<file path="src/rtl/fwd_hazard_unit_pkg.sv">
// Shared definitions for the forwarding/hazard unit and related control blocks.
// Tracker entry layout (LSB first): used[NUM_SRC], src[NUM_SRC*AW], ld, wr, rd[AW], valid.
package fwd_hazard_unit_pkg;

    // Forward select value meaning "take the register file".
    localparam int unsigned FWD_SEL_RF  = 0;

    localparam int unsigned DEF_AW      = 5;
    localparam int unsigned DEF_NUM_SRC = 2;
    localparam int unsigned DEF_DEPTH   = 3;

    function automatic int unsigned ent_off_used();
        return 0;
    endfunction

    function automatic int unsigned ent_off_src(int unsigned num_src);
        return num_src;
    endfunction

    function automatic int unsigned ent_off_ld(int unsigned aw, int unsigned num_src);
        return num_src + num_src * aw;
    endfunction

    function automatic int unsigned ent_off_wr(int unsigned aw, int unsigned num_src);
        return ent_off_ld(aw, num_src) + 1;
    endfunction

    function automatic int unsigned ent_off_rd(int unsigned aw, int unsigned num_src);
        return ent_off_ld(aw, num_src) + 2;
    endfunction

    function automatic int unsigned ent_off_valid(int unsigned aw, int unsigned num_src);
        return ent_off_rd(aw, num_src) + aw;
    endfunction

    function automatic int unsigned ent_width(int unsigned aw, int unsigned num_src);
        return ent_off_valid(aw, num_src) + 1;
    endfunction

endpackage

</file>
<file path="src/rtl/fwd_match_prio.sv">
// Youngest-match priority encoder: finds the lowest-index (youngest) tracker entry
// that writes addr_i. Register 0 never matches.
module fwd_match_prio #(
    parameter int unsigned AW = 5,
    parameter int unsigned N  = 3,
    parameter int unsigned IW = (N > 1) ? $clog2(N) : 1
) (
    input  logic [AW-1:0]   addr_i,
    input  logic [N-1:0]    wr_ok_i,
    input  logic [N*AW-1:0] rd_i,
    output logic            hit_o,
    output logic [IW-1:0]   idx_o
);

    // Scan oldest to youngest so the youngest match is the last one assigned.
    always_comb begin
        hit_o = 1'b0;
        idx_o = '0;
        for (int i = int'(N) - 1; i >= 0; i--) begin
            if (wr_ok_i[i] && (rd_i[i*AW +: AW] == addr_i) && (addr_i != '0)) begin
                hit_o = 1'b1;
                idx_o = IW'(i);
            end
        end
    end

endmodule

</file>
<file path="src/rtl/fwd_hazard_unit.sv">
// Forwarding and load-use hazard unit with a DEPTH-entry shadow pipeline (EX..WB).
// Optional performance counters are built when FWD_PERF_EN is defined; otherwise
// stall_cnt/fwd_cnt are tied to zero.
module fwd_hazard_unit
    import fwd_hazard_unit_pkg::*;
#(
    parameter int unsigned AW       = DEF_AW,
    parameter int unsigned NUM_SRC  = DEF_NUM_SRC,
    parameter int unsigned DEPTH    = DEF_DEPTH,
    parameter int unsigned LOAD_LAT = 1,
    parameter int unsigned SELW     = $clog2(DEPTH)
) (
    input  logic                    clk,
    input  logic                    reset,
    input  logic                    adv,
    input  logic                    flush,
    input  logic                    id_valid,
    input  logic [AW-1:0]           id_rd,
    input  logic                    id_reg_write,
    input  logic                    id_mem_read,
    input  logic [NUM_SRC*AW-1:0]   id_src,
    input  logic [NUM_SRC-1:0]      id_src_used,
    output logic                    stall,
    output logic [NUM_SRC*SELW-1:0] fwd_sel,
    output logic [31:0]             stall_cnt,
    output logic [31:0]             fwd_cnt
);

    localparam int unsigned EW   = ent_width(AW, NUM_SRC);
    localparam int unsigned OUSE = ent_off_used();
    localparam int unsigned OSRC = ent_off_src(NUM_SRC);
    localparam int unsigned OLD  = ent_off_ld(AW, NUM_SRC);
    localparam int unsigned OWR  = ent_off_wr(AW, NUM_SRC);
    localparam int unsigned ORD  = ent_off_rd(AW, NUM_SRC);
    localparam int unsigned OVLD = ent_off_valid(AW, NUM_SRC);
    localparam int unsigned IWS  = (DEPTH > 1) ? $clog2(DEPTH) : 1;
    localparam int unsigned IWF  = (DEPTH > 2) ? $clog2(DEPTH - 1) : 1;

    // Index 0 is stage 1 (EX).
    logic [EW-1:0]       ent_q [DEPTH];
    logic [EW-1:0]       ent_d [DEPTH];
    logic [EW-1:0]       id_ent;
    logic [DEPTH-1:0]    wr_ok;
    logic [DEPTH-1:0]    ld_v;
    logic [DEPTH*AW-1:0] rd_flat;

    logic [NUM_SRC-1:0]  st_hit;
    logic [IWS-1:0]      st_idx [NUM_SRC];
    logic [NUM_SRC-1:0]  f_hit;
    logic [IWF-1:0]      f_idx [NUM_SRC];

    assign id_ent = {id_valid, id_rd, id_reg_write, id_mem_read, id_src, id_src_used};

    // Flatten per-stage write/load info for the priority encoders.
    always_comb begin
        wr_ok   = '0;
        ld_v    = '0;
        rd_flat = '0;
        for (int k = 0; k < int'(DEPTH); k++) begin
            wr_ok[k]            = ent_q[k][OVLD] & ent_q[k][OWR];
            ld_v[k]             = ent_q[k][OLD];
            rd_flat[k*AW +: AW] = ent_q[k][ORD +: AW];
        end
    end

    for (genvar j = 0; j < int'(NUM_SRC); j++) begin : g_src
        // Load-use check against all stages for the ID operand.
        fwd_match_prio #(.AW(AW), .N(DEPTH), .IW(IWS)) u_stall_prio (
            .addr_i (id_src[j*AW +: AW]),
            .wr_ok_i(wr_ok),
            .rd_i   (rd_flat),
            .hit_o  (st_hit[j]),
            .idx_o  (st_idx[j])
        );
        // Forward source search for the EX operand, stages 2..DEPTH only.
        fwd_match_prio #(.AW(AW), .N(DEPTH - 1), .IW(IWF)) u_fwd_prio (
            .addr_i (ent_q[0][OSRC + j*AW +: AW]),
            .wr_ok_i(wr_ok[DEPTH-1:1]),
            .rd_i   (rd_flat[DEPTH*AW-1:AW]),
            .hit_o  (f_hit[j]),
            .idx_o  (f_idx[j])
        );
    end

    // Stall only when the youngest writer is a load still inside the load latency.
    always_comb begin
        logic any;
        any = 1'b0;
        for (int j = 0; j < int'(NUM_SRC); j++) begin
            if (id_src_used[j] && st_hit[j] && ld_v[st_idx[j]] &&
                (32'(st_idx[j]) < LOAD_LAT)) begin
                any = 1'b1;
            end
        end
        stall = ~reset & id_valid & ~flush & any;
    end

    // Forward select: stage k maps to select value k-1.
    always_comb begin
        fwd_sel = '0;
        for (int j = 0; j < int'(NUM_SRC); j++) begin
            fwd_sel[j*SELW +: SELW] = SELW'(FWD_SEL_RF);
            if (ent_q[0][OVLD] && ent_q[0][OUSE + j] && f_hit[j]) begin
                fwd_sel[j*SELW +: SELW] = SELW'(32'(f_idx[j]) + 32'd1);
            end
        end
    end

    // Shadow pipeline shift; a stalled or flushed ID slot becomes a bubble.
    always_comb begin
        for (int k = 0; k < int'(DEPTH); k++) begin
            ent_d[k] = ent_q[k];
        end
        if (adv) begin
            for (int k = 1; k < int'(DEPTH); k++) begin
                ent_d[k] = ent_q[k-1];
            end
            ent_d[0] = (id_valid && !flush && !stall) ? id_ent : '0;
        end
    end

    // Tracker state register.
    always_ff @(posedge clk or posedge reset) begin
        if (reset) begin
            for (int k = 0; k < int'(DEPTH); k++) begin
                ent_q[k] <= '0;
            end
        end else begin
            for (int k = 0; k < int'(DEPTH); k++) begin
                ent_q[k] <= ent_d[k];
            end
        end
    end

`ifdef FWD_PERF_EN
    logic [31:0] stall_cnt_q, stall_cnt_d;
    logic [31:0] fwd_cnt_q, fwd_cnt_d;
    logic [31:0] fwd_inc;

    // Saturating event counters, updated only on advancing edges.
    always_comb begin
        fwd_inc = '0;
        for (int j = 0; j < int'(NUM_SRC); j++) begin
            if (fwd_sel[j*SELW +: SELW] != '0) begin
                fwd_inc = fwd_inc + 32'd1;
            end
        end
        stall_cnt_d = stall_cnt_q;
        fwd_cnt_d   = fwd_cnt_q;
        if (adv) begin
            if (stall && (stall_cnt_q != 32'hFFFF_FFFF)) begin
                stall_cnt_d = stall_cnt_q + 32'd1;
            end
            fwd_cnt_d = (fwd_cnt_q > (32'hFFFF_FFFF - fwd_inc)) ? 32'hFFFF_FFFF
                                                                 : fwd_cnt_q + fwd_inc;
        end
    end

    // Counter registers.
    always_ff @(posedge clk or posedge reset) begin
        if (reset) begin
            stall_cnt_q <= '0;
            fwd_cnt_q   <= '0;
        end else begin
            stall_cnt_q <= stall_cnt_d;
            fwd_cnt_q   <= fwd_cnt_d;
        end
    end

    assign stall_cnt = stall_cnt_q;
    assign fwd_cnt   = fwd_cnt_q;
`else
    assign stall_cnt = '0;
    assign fwd_cnt   = '0;
`endif

endmodule

</file>
<file path="config.mk">
export PLATFORM = ihp-sg13g2
export DESIGN_NAME = fwd_hazard_unit
export DESIGN_NICKNAME = d
export VERILOG_FILES = /design/src/rtl/fwd_hazard_unit_pkg.sv /design/src/rtl/fwd_match_prio.sv /design/src/rtl/fwd_hazard_unit.sv
export SDC_FILE = /design/constraint.sdc
export NUM_CORES = 1
export LEC_CHECK = 0
export BUFFER_PORTS_ARGS = -buffer_cell sg13g2_buf_2
export CAP_MARGIN = 20
export CELL_PAD_IN_SITES_DETAIL_PLACEMENT = 1
export CELL_PAD_IN_SITES_GLOBAL_PLACEMENT = 1
export CORE_AREA = 22 22 127 130
export DETAILED_ROUTE_END_ITERATION = 7
export DIE_AREA = 0 0 149 152
export PLACE_DENSITY = 0.79
export SYNTH_ARGS = -nofsm -noshare
export SYNTH_HDL_FRONTEND = slang
export SYNTH_SLANG_ARGS = --single-unit
</file>
<file path="constraint.sdc">
create_clock -name clk -period 2.32 [get_ports clk]
set_input_delay 0.232 -clock clk [delete_from_list [all_inputs] [get_ports clk]]
set_output_delay 0.232 -clock clk [all_outputs]
set_load 0.005 [all_outputs]
</file>
After elaboration in Yosys (flattened, before gate mapping)
Cells that the tools add are included. Widths: inputs -> output; s select.

Register bits: 60. Bits in latches: 0. RAM bits: 0. ROM bits: 0. Input bits: 24. Output and inout bits: 69. Logic and storage cells: 92. Memories: 0.

Add/subtract/negate cells: 2. Multiply operators: 0. Div/mod/pow operators: 0. Order comparisons: 4. Equality and inequality tests: 10. Shift operators: 0. Mux-type cells: 27. Bitwise gates (word level): 8. Reduce and logical (&&, ||, !) cells: 38.

Operators by type and width (count): $eq 5x5->1 (10); $logic_and 1x1->1 (32); $mux 20 (1); $reduce_bool 5->1 (4); $mux 1 (16); $mux 2 (8); $and 1x1->1 (6); $lt 2x3->1 const B (2); $add 1x1->2 const B (2); $bmux 1 s2 (2); $lt 2x1->1 const B (2); $logic_not 1->1 (2); $not 1->1 (2).

Longest topological paths before layout
Gate-level depths: netlist of run 1.

Depth after elaboration: 16. Mapped depth: 7. Gate-level depth less buffers: 5.

Modules after synthesis
From an unflattened synthesis of run 1, not the netlist that was laid out.

Cell total of the unflattened synthesis: 306. Area total of the unflattened synthesis: 4479.6 um^2.

By module, submodules not included: fwd_hazard_unit (instances 1, cells each 204, area each 3169.7 um^2, sequential area each 1665.6 um^2); fwd_match_prio at g_src[0].u_stall_prio ... (instances 2, cells each 33, area each 408.2 um^2, sequential area each 0.0 um^2); fwd_match_prio at g_src[0].u_fwd_prio ... (instances 2, cells each 18, area each 246.8 um^2, sequential area each 0.0 um^2).

Worst setup path before layout of run 1
Ideal clock, no wire load.

Path kind: input-to-reg. Start: in id_src[2]. End: reg ent_q[40] (netlist bit). Setup time: 119 ps. Data arrival time: 991 ps. Data required time: 2201 ps. Path slack: 1210 ps. Stages: 7. Path buffers: 2. Cell sequence: xnor2_1 and4_1 nand4_1 and3_1 buf_8 buf_16 a21o_1.

Cells in the longest elaborated chain, start to end: 16. Elaborated cells on any way between the ends: 28. Those cells by class: order compare: 1; eq/ne: 3; mux: 11; bitwise: 1; reduce/logical: 12.

Ends and longest elaborated chain: start, declared (RTL line fwd_hazard_unit.sv:21) `input logic [NUM_SRC*AW-1:0] id_src,`; $eq 5x5->1 (RTL line fwd_match_prio.sv:20) `if (wr_ok_i[i] && (rd_i[i*AW +: AW] == addr_i) && (addr_i != '0)) begin`; $logic_and 1x1->1 (2 in series) (RTL line fwd_match_prio.sv:20); $mux 2 (3 in series) (RTL line fwd_match_prio.sv:20); $bmux 1 s2 (RTL line fwd_hazard_unit.sv:90) `if (id_src_used[j] && st_hit[j] && ld_v[st_idx[j]] &&`; $mux 1 (not written as such) (RTL line fwd_hazard_unit.sv:90); $logic_and 1x1->1 (RTL line fwd_hazard_unit.sv:90); $logic_and 1x1->1 (*) (RTL line fwd_hazard_unit.sv:90); $mux 1 (*) (2 in series) (RTL line fwd_hazard_unit.sv:90); $and 1x1->1 (*) (RTL line fwd_hazard_unit.sv:95) `stall = ~reset & id_valid & ~flush & any;`; $logic_not 1->1 (*) (RTL line fwd_hazard_unit.sv:118) `ent_d[0] = (id_valid && !flush && !stall) ? id_ent : '0;`; $logic_and 1x1->1 (*) (RTL line fwd_hazard_unit.sv:118); $mux 20 (*) (RTL line fwd_hazard_unit.sv:118); end signal, assigned by index (RTL line fwd_hazard_unit.sv:130) `ent_q[k] <= ent_d[k];`; end, declared (RTL line fwd_hazard_unit.sv:40) `logic [EW-1:0] ent_q [DEPTH];`.

Mark *: on every way between the ends. The rest lies on a longest branch, timed or not. The select of a mux whose other input is x is not followed. A chain may end at the register's enable or synchronous reset.

Final worst setup path of run 1
Start: reg ent_q[43] (netlist bit). End: out fwd_sel[1].

Cells in the longest elaborated chain, start to end: 7. Elaborated cells on any way between the ends: 13. Those cells by class: add/sub: 1; eq/ne: 2; mux: 4; reduce/logical: 6.

Ends and longest elaborated chain: $eq 5x5->1 (RTL line fwd_match_prio.sv:20); $logic_and 1x1->1 (2 in series) (RTL line fwd_match_prio.sv:20); $mux 1 (2 in series) (RTL line fwd_match_prio.sv:20); $add 1x1->2 / $logic_and 1x1->1 (equally long branches) (RTL line fwd_hazard_unit.sv:104, fwd_hazard_unit.sv:103); $mux 2 (*) (RTL line fwd_hazard_unit.sv:103) `if (ent_q[0][OVLD] && ent_q[0][OUSE + j] && f_hit[j]) begin`; end, declared (RTL line fwd_hazard_unit.sv:24) `output logic [NUM_SRC*SELW-1:0] fwd_sel,`.

Mark *: on every way between the ends. The rest lies on a longest branch, timed or not.

==> key figures, run 1 <==
Clock network
  • CTS-repair resized insts: 0
  • Clock root buffer master: buf_4
  • Clk buf depth: 2
  • Clock-pin slew on the worst setup and hold paths: 40 ps
  • Sinks on the clock net: 34
  • Buffers inserted during post-CTS setup optimization: 0
  • Total CTS buffers: 9
  • Number of buffers inserted for hold repair after clock tree synthesis: 0
  • CTS tree: built
  • Insertion delay to the later sink of the worst-skew pair: roughly 230 ps
  • Count of H-tree levels built during CTS: 3

Cells and area
  • Number of non-filler instances in the completed layout: 283
  • Layout area overhead: 10.6%
  • Register containing the most flip-flops in the final layout: ent_q
  • Number of nets in the layout: about 300
  • Biggest registers after layout: ent_q x34
  • Layout cell share with drive strength beyond 1: 14.1%
  • Number of antenna diodes: 0
  • Flip-flop count of the largest register, all copies and words added: 34

Drt
  • Wirelength per Cell: 29.7 µm
  • Number of DRC violations after detailed-routing iteration 0: 41
  • Routed via count divided by cell count: around 5
  • DRC Markers: 0
  • Length of the first detailed-routing pass in iterations: 4
  • Residual antenna-violating net count after detailed routing: 0
  • Total Routed Length: 8390 µm
  • Routed vias: 1447

Floorplanning
  • Number of well taps: 0
  • Starting utilization of the core area: between 30% and 40%
  • Overall die height: 152 µm
  • Die width: around 150 µm
  • Row count: 28
  • Core ar.: 11100 µm²
  • Count of pins on the block boundary: 93
  • Die Area: 22600 µm²

Timing
  • Worst-Margin Slew: roughly 220 ps
  • Post-layout minimum cycle time: roughly 1500 ps
  • Setup repair after global routing missed its margin: no
  • Tcrit/Tclk final: a little under two thirds
  • Slew Viols, Final: 0
  • Upper clock frequency limit: 680 MHz
  • Post-Route Skew: 5.08 ps
  • Worst slew slack as a fraction of its limit: between 90% and 100%
  • Pins over their fanout limit: 0
  • Final hold violation count: 0
  • Setup Viol. Count Final: 0
  • Setup tns final: 0 ps

Global routing
  • First-pass GRT wire length: 12700 µm
  • Number of antenna violations at the first check in global routing: 0
  • Overall overflow remaining after global route: 0
  • Number of global-route vias before repair: 1671
  • Total Routing Usage GR: between 5 and 6%
  • Largest net degree at the start of global routing: 9

Synthesis
  • Number of distinct library cells after synthesis: 27
  • Area of the mapped netlist: 3780 µm²
  • Avg Inst Size Synth: approximately 16 µm²
  • Synthesized flop and latch total: 34
  • Gate count of the mapped netlist: 235
  • Sequential area share after synthesis: 44.1%
  • Synthesis Warnings: 1

Critical path
  • Critical path type: register to primary output
  • Startpoint type of the worst setup path: register
  • Largest fanout of any net on the critical path: 4
  • Setup slack, reg-to-reg: between 900 and 1000 ps
  • Data arrival, critical path: 1240 ps
  • Setup crit end kind: primary output
  • Required time worst endpoint: 2090 ps

Power
  • IR Drop Worst-Case VDD: ~2.9 mV
  • Power per standard cell area: 314 nW/µm²
  • Leakage: 421 nW

Status
  • Run status: completed

Placed design
  • Sum of net half-perimeters after detailed placement: 6860 µm
  • Gpl congestion: between 0.5 and 0.6
  • Buffers on Ports: 28
  • Cell Count Post-Placement: 268

Job
  • Max Cap Violations: 0

Hold path
  • Worst hold path class: input port to register
## kinds of logic after synthesis
family	count (synthesis)	share of synthesized area (%)
other	1	0.192
AND/OR/NAND/NOR	62	16.2
buffers and inverters	75	15.6
multiplexers	14	6.72
AO/OA/AOI/OAI	24	7.54
XOR/XNOR	25	9.61
flip-flops	34	44.1
## worst paths after layout
| kind | from | to | cells after the start |
|---|---|---|---|
| min in group asynchronous | reset | ent_q[53]$_DFFE_PP0P_ | 2 |
| max in group asynchronous | reset | ent_q[15]$_DFFE_PP0P_ | 5 |
| setup / recovery | ent_q[43]$_DFFE_PP0P_ | fwd_sel[1] | 6 |
| setup reg to reg | ent_q[59]$_DFFE_PP0P_ | ent_q[48]$_DFFE_PP0P_ | 6 |
| hold reg to reg | ent_q[19]$_DFFE_PP0P_ | ent_q[19]$_DFFE_PP0P_ | 1 |
| hold / removal | id_rd[2] | ent_q[56]$_DFFE_PP0P_ | 2 |
## through the flow
step                utilization [%]  power [W]  worst slack (ps)  instance area [µm²]  hold WS (ps)
floorplan                         -   0.000995              1210                 4230           298
global placement               36.3    0.00101               969                 4020           308
detailed placement             36.3    0.00102               919                 4020           310
CTS                            37.7    0.00131               828                 4180           178
global route                   37.7    0.00137               641                 4180           161
finish                         37.7    0.00131               850                 4180           187
## placed cells by master (no fill, tap or decap), types with 6 or more instances in the layout
cell type	n
buf_1	11
buf_2	29
nor2b_1	19
dfrbpq_1	34
buf_4	9
mux2_1	14
inv_1	11
nor4_1	6
nand4_1	8
xnor2_1	20
a21o_1	18
tielo	64
## synth_stat cells, drive strengths merged
cell type,instances,share of area (%)
nor4,6,1.7
and3,3,1.0
nor3,1,0.24
and4,2,0.77
a22oi,1,0.29
a21oi,2,0.48
and2,4,0.96
nand2b,2,0.48
buf,70,15
nor2,5,0.96
nand3,3,0.72
dfrbpq,34,44
tielo,1,0.19
a21o,18,6.1
xor2,5,1.9
mux2,14,6.7
xnor2,20,7.7
nor2b,21,5.2
nand4,8,2.3
or2,2,0.48
nand2,3,0.58
or4,2,0.77
o21ai,3,0.72
inv,5,0.72
## critical path, stage by stage, from the launching register on
cell      delay, ps
dfrbpq_1        230
nor4_1          160
nor2b_1         160
nor3_1           70
and4_1          120
nor4_1          160
buf_2           120
## routing by layer
layer   global-route usage [%]  part of all wire [%]  up-vias  routed length (µm)
Metal3                    7.72                    41        4                3430
Metal5                       0                     0        -                   0
Metal2                    14.1                    59      659                4950
Metal4                       0                  0.23        0                  19
Metal1                       -                     -      784                   -
## report_power, final
group	total (W)	switching (W)	internal [W]
Combinational	0.000138	0.0000677	0.0000706
Sequential	0.000876	0.0000324	0.000844
Clock	0.000299	0.000149	0.000150
## cell type report
class | instances | area [µm²]
fillers | 798 | 6900
repair buffers | 40 | 343
flip-flops and latches | 34 | 1670
clock inverters | 6 | 32.7
clock buffers | 9 | 131
tie cells | 64 | 464
multi-input cells | 125 | 1520
inverters | 5 | 27.2
Note: power is estimated with default switching activity, not from simulation.
==> run 2, diff against run 1 <==
Clock period 2.32 ns to 1.5 ns, I/O delays scaled along.
==> run 2 against run 1 <==
Final area increased by 0.65%. First-iteration DRC count increased by 76%. Sequential share of layout area decreased by 0.26 points. Largest cell class unchanged.
==> key figures, run 2 (synthesis results as in run 1) <==
Status
  • Run status: completed (unchanged)

Global routing
  • Global-route Metal4 utilization: 0% (unchanged)
  • Largest net degree at the start of global routing: 9 (unchanged)
  • First-pass GRT wire length: 12300 µm (was 12700 µm)
  • Number of global-route vias before repair: 1653 (was 1671)
  • Number of antenna violations at the first check in global routing: 0 (unchanged)
  • Metal3 Resource Use GR: 7.99% (was 7.72%)
  • Metal2 track demand over resource in global routing: 13.3% (was 14.1%)
  • Routing layer with the top usage in global route: Metal2 (unchanged)
  • Total Routing Usage GR: 5.18% (was 5.28%)
  • Overall overflow remaining after global route: 0 (unchanged)

Placed design
  • Cell Count Post-Placement: 270 (was 268)
  • Gpl congestion: 0.511 (was 0.509)
  • Buffers on Ports: 28 (unchanged)
  • Post-placement worst setup slack: 160 ps (was 919 ps)
  • Sum of net half-perimeters after detailed placement: 6860 µm (about the same)

Timing
  • Worst path setup slack after routing: 133 ps (was 850 ps)
  • Setup tns final: 0 ps (unchanged)
  • Slew Viols, Final: 0 (unchanged)
  • Setup repair after global routing missed its margin: no (unchanged)
  • Worst slew slack as a fraction of its limit: 90.7% (was 91.0%)
  • Upper clock frequency limit: 732 MHz
  • Setup Viol. Count Final: 0 (unchanged)
  • Worst-Margin Slew: 234 ps (was 224 ps)
  • Post-Route Skew: 3.00 ps (was 5.08 ps)
  • Post-layout minimum cycle time: 1370 ps
  • Tcrit/Tclk final: around nine tenths
  • Pins over their fanout limit: 0 (unchanged)
  • Final hold violation count: 0 (unchanged)

Clock network
  • Clock root buffer master: buf_4 (unchanged)
  • CTS tree: built (unchanged)
  • Total CTS buffers: 9 (unchanged)
  • Sinks on the clock net: 34 (unchanged)
  • Count of H-tree levels built during CTS: 3 (unchanged)
  • Clk buf depth: 2 (unchanged)
  • Insertion delay to the later sink of the worst-skew pair: 230 ps (about the same)
  • Number of buffers inserted for hold repair after clock tree synthesis: 0 (unchanged)
  • Clock-pin slew on the worst setup and hold paths: 40 ps (about the same)
  • Buffers inserted during post-CTS setup optimization: 0 (unchanged)

Cells and area
  • Layout area overhead: 11.3% (was 10.6%)
  • Number of antenna diodes: 0 (unchanged)
  • Register containing the most flip-flops in the final layout: ent_q (unchanged)
  • Biggest registers after layout: ent_q x34 (unchanged)
  • Most frequent cells in the layout: tielo (64), dfrbpq_1 (34), buf_2 (28) (was tielo (64), dfrbpq_1 (34), buf_2 (29))
  • Most common library cell in the layout ignoring fill and taps: tielo (unchanged)
  • Number of non-filler instances in the completed layout: 285 (was 283)
  • Layout cell share with drive strength beyond 1: 14.4% (was 14.1%)
  • Number of nets in the layout: 305 (was 303)
  • Flip-flop count of the largest register, all copies and words added: 34 (unchanged)
  • Final core area utilization: 38.0% (was 37.7%)

Hold path
  • Worst hold path class: input port to register (unchanged)

Floorplanning
  • Number of well taps: 0 (unchanged)
  • Overall die height: 152 µm (unchanged)
  • Row count: 28 (unchanged)
  • Count of pins on the block boundary: 93 (unchanged)
  • Starting utilization of the core area: 34.1% (unchanged)
  • Core ar.: 11100 µm² (unchanged)
  • Die width: 149 µm (unchanged)
  • Die Area: 22600 µm² (unchanged)

Critical path
  • Startpoint type of the worst setup path: register (unchanged)
  • Critical path type: register to primary output (unchanged)
  • Data arrival, critical path: 1220 ps (was 1240 ps)
  • Largest fanout of any net on the critical path: 4 (unchanged)
  • Required time worst endpoint: 1350 ps (was 2090 ps)
  • Setup crit end kind: primary output (unchanged)

Power
  • Power per standard cell area: 483 nW/µm² (was 314 nW/µm²)
  • Leakage: 414 nW (was 421 nW)
  • Final Power: 0.00203 W (was 0.00131 W)
  • IR Drop Worst-Case VDD: 2.58 mV (was 2.87 mV)

Job
  • Max Cap Violations: 0 (unchanged)

Drt
  • Total Routed Length: 8260 µm (was 8390 µm)
  • Routed via count divided by cell count: 5.04 (was 5.11)
  • Length of the first detailed-routing pass in iterations: 4 (unchanged)
  • Number of DRC violations after detailed-routing iteration 0: 72 (was 41)
  • Wirelength per Cell: 29.0 µm (was 29.7 µm)
  • DRC Markers: 0 (unchanged)
  • Routed vias: 1437 (was 1447)
  • Residual antenna-violating net count after detailed routing: 0 (unchanged)
[run 2: cell count changes in the layout (fill, tap and decap cells not counted)]
cell	previous run	this run
nor4_1	6	5
nor2b_2	2	3
buf_2	29	28
nor2b_1	19	18
buf_1	11	14
nor4_2	0	1
[run 2: metrics by stage]
step / hold slack [ps] / cell area, µm²
2_1_floorplan: 251 / 4230
3_3_place_gp: 309 / 4030
3_5_place_dp: 312 / 4030
4_1_cts: 97.3 / 4190
5_1_grt: 76.1 / 4210
6_report: 108 / 4210
[run 2: cell type report]
| class | count | area, µm² |
|---|---|---|
| Tie cell | 64 | 464 |
| Clock inverter | 6 | 32.7 |
| Clock buffer | 9 | 131 |
| Fill cell | 819 | 6870 |
| Multi-Input combinational cell | 125 | 1530 |
| Sequential cell | 34 | 1670 |
| Inverter | 5 | 27.2 |
| Timing Repair Buffer | 42 | 356 |
[run 2: report_power, final]
part	total [W]	switching, W	internal, W
combinational	0.000219	0.000107	0.000111
sequential	0.00135	0.0000475	0.00131
clock	0.000459	0.000227	0.000232
total	0.00203	0.000382	0.00165
[run 2: metal layers]
metal / vias up / wire length (µm)
Metal4: 0 / 16
Metal5: - / 0
Metal2: 657 / 4750
Metal1: 776 / -
Metal3: 4 / 3490
[run 2: timing repair]
item,in CTS,in global routing
endpoints found under the setup margin,0,1
resized for setup,0,2
endpoints found under the hold margin,0,0
[run 2: critical path: stages (launching register included)]
cell and delay (ps):
dfrbpq_1 230, nor4_1 170, nor2b_2 160, nor3_1 60, and4_1 120, nor4_2 140
buf_2 110
[run 2: path summary, 6_finish.rpt]
| kind | startpoint | to | slack [ps] | depth (start not counted) |
|---|---|---|---|---|
| hold reg to reg | ent_q[13]$_DFFE_PP0P_ | ent_q[13]$_DFFE_PP0P_ | 320 | 1 |
| setup / recovery | ent_q[43]$_DFFE_PP0P_ | fwd_sel[1] | 130 | 6 |
| max in group asynchronous | reset | ent_q[17]$_DFFE_PP0P_ | 830 | 4 |
| hold / removal | id_rd[2] | ent_q[56]$_DFFE_PP0P_ | 110 | 2 |
| setup reg to reg | ent_q[55]$_DFFE_PP0P_ | ent_q[57]$_DFFE_PP0P_ | 210 | 6 |
| min in group asynchronous | reset | ent_q[53]$_DFFE_PP0P_ | 290 | 2 |
==> run 3, diff against run 2 <==
Settings changed: CELL_PAD_IN_SITES_DETAIL_PLACEMENT 1 to not set, CELL_PAD_IN_SITES_GLOBAL_PLACEMENT 1 to not set, CORE_AREA 22 22 127 130 to 20 20 125 128, DIE_AREA 0 0 149 152 to 0 0 145 148, PLACE_DENSITY 0.79 to not set, PLACE_DENSITY_LB_ADDON set to 0.08.
==> run 3 against run 2 <==
Via count decreased by 3.3%. Clock-buffer cell count unchanged. Global-route usage increased by 0.17 points. First-iteration DRC count increased by 15%. Sequential share of layout area increased by 0.17 points. Cell count decreased by 0.35%. Clock power decreased by 2%. Clock skew increased by 0.56 ps. Hold slack improved by 1.9 ps. Final area decreased by 0.43%. Combinational power decreased by 3%. Critical path depth unchanged. Critical path type unchanged.
==> key figures, run 3 (synthesis results as in run 1) <==
Global routing
  • Number of global-route vias before repair: 1587 (was 1653)
  • Overall overflow remaining after global route: 0 (unchanged)
  • Number of antenna violations at the first check in global routing: 0 (unchanged)
  • Largest net degree at the start of global routing: 9 (unchanged)
  • Total Routing Usage GR: 5.35% (was 5.18%)
  • First-pass GRT wire length: 12000 µm (was 12300 µm)

Clock network
  • Sinks on the clock net: 34 (unchanged)
  • Clock root buffer master: buf_4 (unchanged)
  • Clk buf depth: 2 (unchanged)
  • Count of H-tree levels built during CTS: 3 (unchanged)
  • CTS tree: built (unchanged)
  • Clock-pin slew on the worst setup and hold paths: 40 ps (about the same)
  • Number of buffers inserted for hold repair after clock tree synthesis: 0 (unchanged)
  • Total CTS buffers: 9 (unchanged)
  • Insertion delay to the later sink of the worst-skew pair: 220 ps (was 230 ps)

Cells and area
  • Most common library cell in the layout ignoring fill and taps: tielo (unchanged)
  • Non-Filler Cell Area, Final: 4190 µm² (was 4210 µm²)
  • Flip-flop count of the largest register, all copies and words added: 34 (unchanged)
  • Number of antenna diodes: 0 (unchanged)
  • Layout area overhead: 10.9% (was 11.3%)
  • Layout cell share with drive strength beyond 1: 14.1% (was 14.4%)
  • Number of nets in the layout: 304 (was 305)
  • Number of non-filler instances in the completed layout: 284 (was 285)
  • Biggest registers after layout: ent_q x34 (unchanged)
  • Register containing the most flip-flops in the final layout: ent_q (unchanged)
  • Most frequent cells in the layout: tielo (64), dfrbpq_1 (34), buf_2 (28) (unchanged)

Floorplanning
  • Row count: 27 (was 28)
  • Number of well taps: 0 (unchanged)
  • Overall die height: 148 µm (was 152 µm)
  • Die width: 145 µm (was 149 µm)
  • Starting utilization of the core area: 35.4% (was 34.1%)
  • Die Area: 21500 µm² (was 22600 µm²)
  • Core ar.: 10700 µm² (was 11100 µm²)
  • Count of pins on the block boundary: 93 (unchanged)

Placed design
  • Cell Count Post-Placement: 269 (was 270)
  • Area post-placement: 4020 µm² (was 4030 µm²)
  • Buffers on Ports: 28 (unchanged)
  • Gpl congestion: 0.538 (was 0.511)
  • Post-placement worst setup slack: 208 ps (was 160 ps)
  • Sum of net half-perimeters after detailed placement: 6760 µm (was 6860 µm)

Power
  • Switching power summed over all nets: 0.000370 W (was 0.000382 W)
  • Fraction of power consumed by the clock network: 22.3% (was 22.6%)
  • Combinational group share of total power: 10.6% (was 10.8%)
  • Internal power of the cells: 0.00165 W (about the same)
  • Leakage: 411 nW (was 414 nW)
  • Power per standard cell area: 482 nW/µm² (was 483 nW/µm²)
  • Switch share: 18.3% (was 18.8%)
  • IR Drop Worst-Case VDD: 3.68 mV (was 2.58 mV)
  • Portion of total power attributed to sequential cells: 67.1% (was 66.6%)

Drt
  • DRC Markers: 0 (unchanged)
  • Wirelength per Cell: 28.3 µm (was 29.0 µm)
  • Total Routed Length: 8050 µm (was 8260 µm)
  • Routed vias: 1389 (was 1437)
  • Length of the first detailed-routing pass in iterations: 4 (unchanged)
  • Number of DRC violations after detailed-routing iteration 0: 83 (was 72)
  • Residual antenna-violating net count after detailed routing: 0 (unchanged)
  • Routed via count divided by cell count: 4.89 (was 5.04)

Timing
  • Setup Viol. Count Final: 0 (unchanged)
  • Upper clock frequency limit: 731 MHz (was 732 MHz)
  • Worst slew slack as a fraction of its limit: 90.9% (was 90.7%)
  • Post-layout minimum cycle time: 1370 ps (about the same)
  • Tcrit/Tclk final: 91.3% (was 91.1%)
  • Pins over their fanout limit: 0 (unchanged)
  • Worst-Margin Slew: 227 ps (was 234 ps)
  • Worst path setup slack after routing: 131 ps (was 133 ps)
  • Slew Viols, Final: 0 (unchanged)
  • Final hold violation count: 0 (unchanged)
  • Post-Route Skew: 3.56 ps (was 3.00 ps)

Job
  • Max Cap Violations: 0 (unchanged)

Status
  • Run status: completed (unchanged)

Hold path
  • Worst hold path class: input port to register (unchanged)

Critical path
  • Critical path type: register to primary output (unchanged)
  • Data arrival, critical path: 1220 ps (about the same)
  • Startpoint type of the worst setup path: register (unchanged)
  • Required time worst endpoint: 1350 ps (about the same)
  • Setup crit end kind: primary output (unchanged)
  • Largest fanout of any net on the critical path: 4 (unchanged)
## run 3: cell types whose count changed in the layout (fill, tap and decap cells not counted), sizes merged
cell  previous run  this run
buf             51        50
## run 3: area by class of cell
type,count,area [µm²]
Fill cell,720,6490
Sequential cell,34,1670
Multi-Input combinational cell,125,1520
Tie cell,64,464
Timing Repair Buffer,41,348
Clock buffer,9,131
Clock inverter,6,32.7
Inverter,5,27.2
## run 3: power by group through the flow
stage	sequential (W)	combinational (W)	clock, W
5_1_grt	0.00136	0.000243	0.000499
4_1_cts	0.00136	0.000205	0.000463
3_3_place_gp	0.00137	0.000207	0
2_1_floorplan	0.00135	0.000189	0
6_report	0.00135	0.000213	0.000451
3_5_place_dp	0.00137	0.000205	0
## run 3: repair_timing
action,in CTS,in global routing
setup endpoints to repair,0,1
setup buffers,0,0
resized for setup,0,1
## run 3: metal layers
layer,vias up,global-route usage (%),wire length (µm),share of wire [%]
Metal5,-,0,0,0
Metal4,0,0,63,0.78
Metal3,12,8.11,3460,43
Metal2,597,14.1,4520,56
Metal1,780,-,-,-
## run 3: final timing paths
kind	from	endpoint	slack, ps	cells after the start
setup / recovery	ent_q[43]$_DFFE_PP0P_	fwd_sel[1]	130	6
hold / removal	id_rd[2]	ent_q[56]$_DFFE_PP0P_	110	2
setup reg to reg	ent_q[53]$_DFFE_PP0P_	ent_q[43]$_DFFE_PP0P_	240	6
hold reg to reg	ent_q[13]$_DFFE_PP0P_	ent_q[13]$_DFFE_PP0P_	320	1
max in group asynchronous	reset	ent_q[16]$_DFFE_PP0P_	930	3
min in group asynchronous	reset	ent_q[36]$_DFFE_PP0P_	270	2
## run 3: worst max-delay path, cell delays in order, from the launching register on
cell	delay, ps
dfrbpq_1	230
nor4_1	170
nor2b_2	150
nor3_1	50
and4_1	110
nor4_1	170
buf_2	120
## run 3: per-stage QoR
stage	total power (W)	setup TNS, ps	hold WS (ps)	util [%]
2_1_floorplan	0.00154	0	251	-
3_3_place_gp	0.00158	0	307	37.6
3_5_place_dp	0.00157	0	315	37.6
4_1_cts	0.00202	0	98.9	39.2
5_1_grt	0.00210	-15.8	81.1	39.2
6_report	0.00202	0	110	39.2
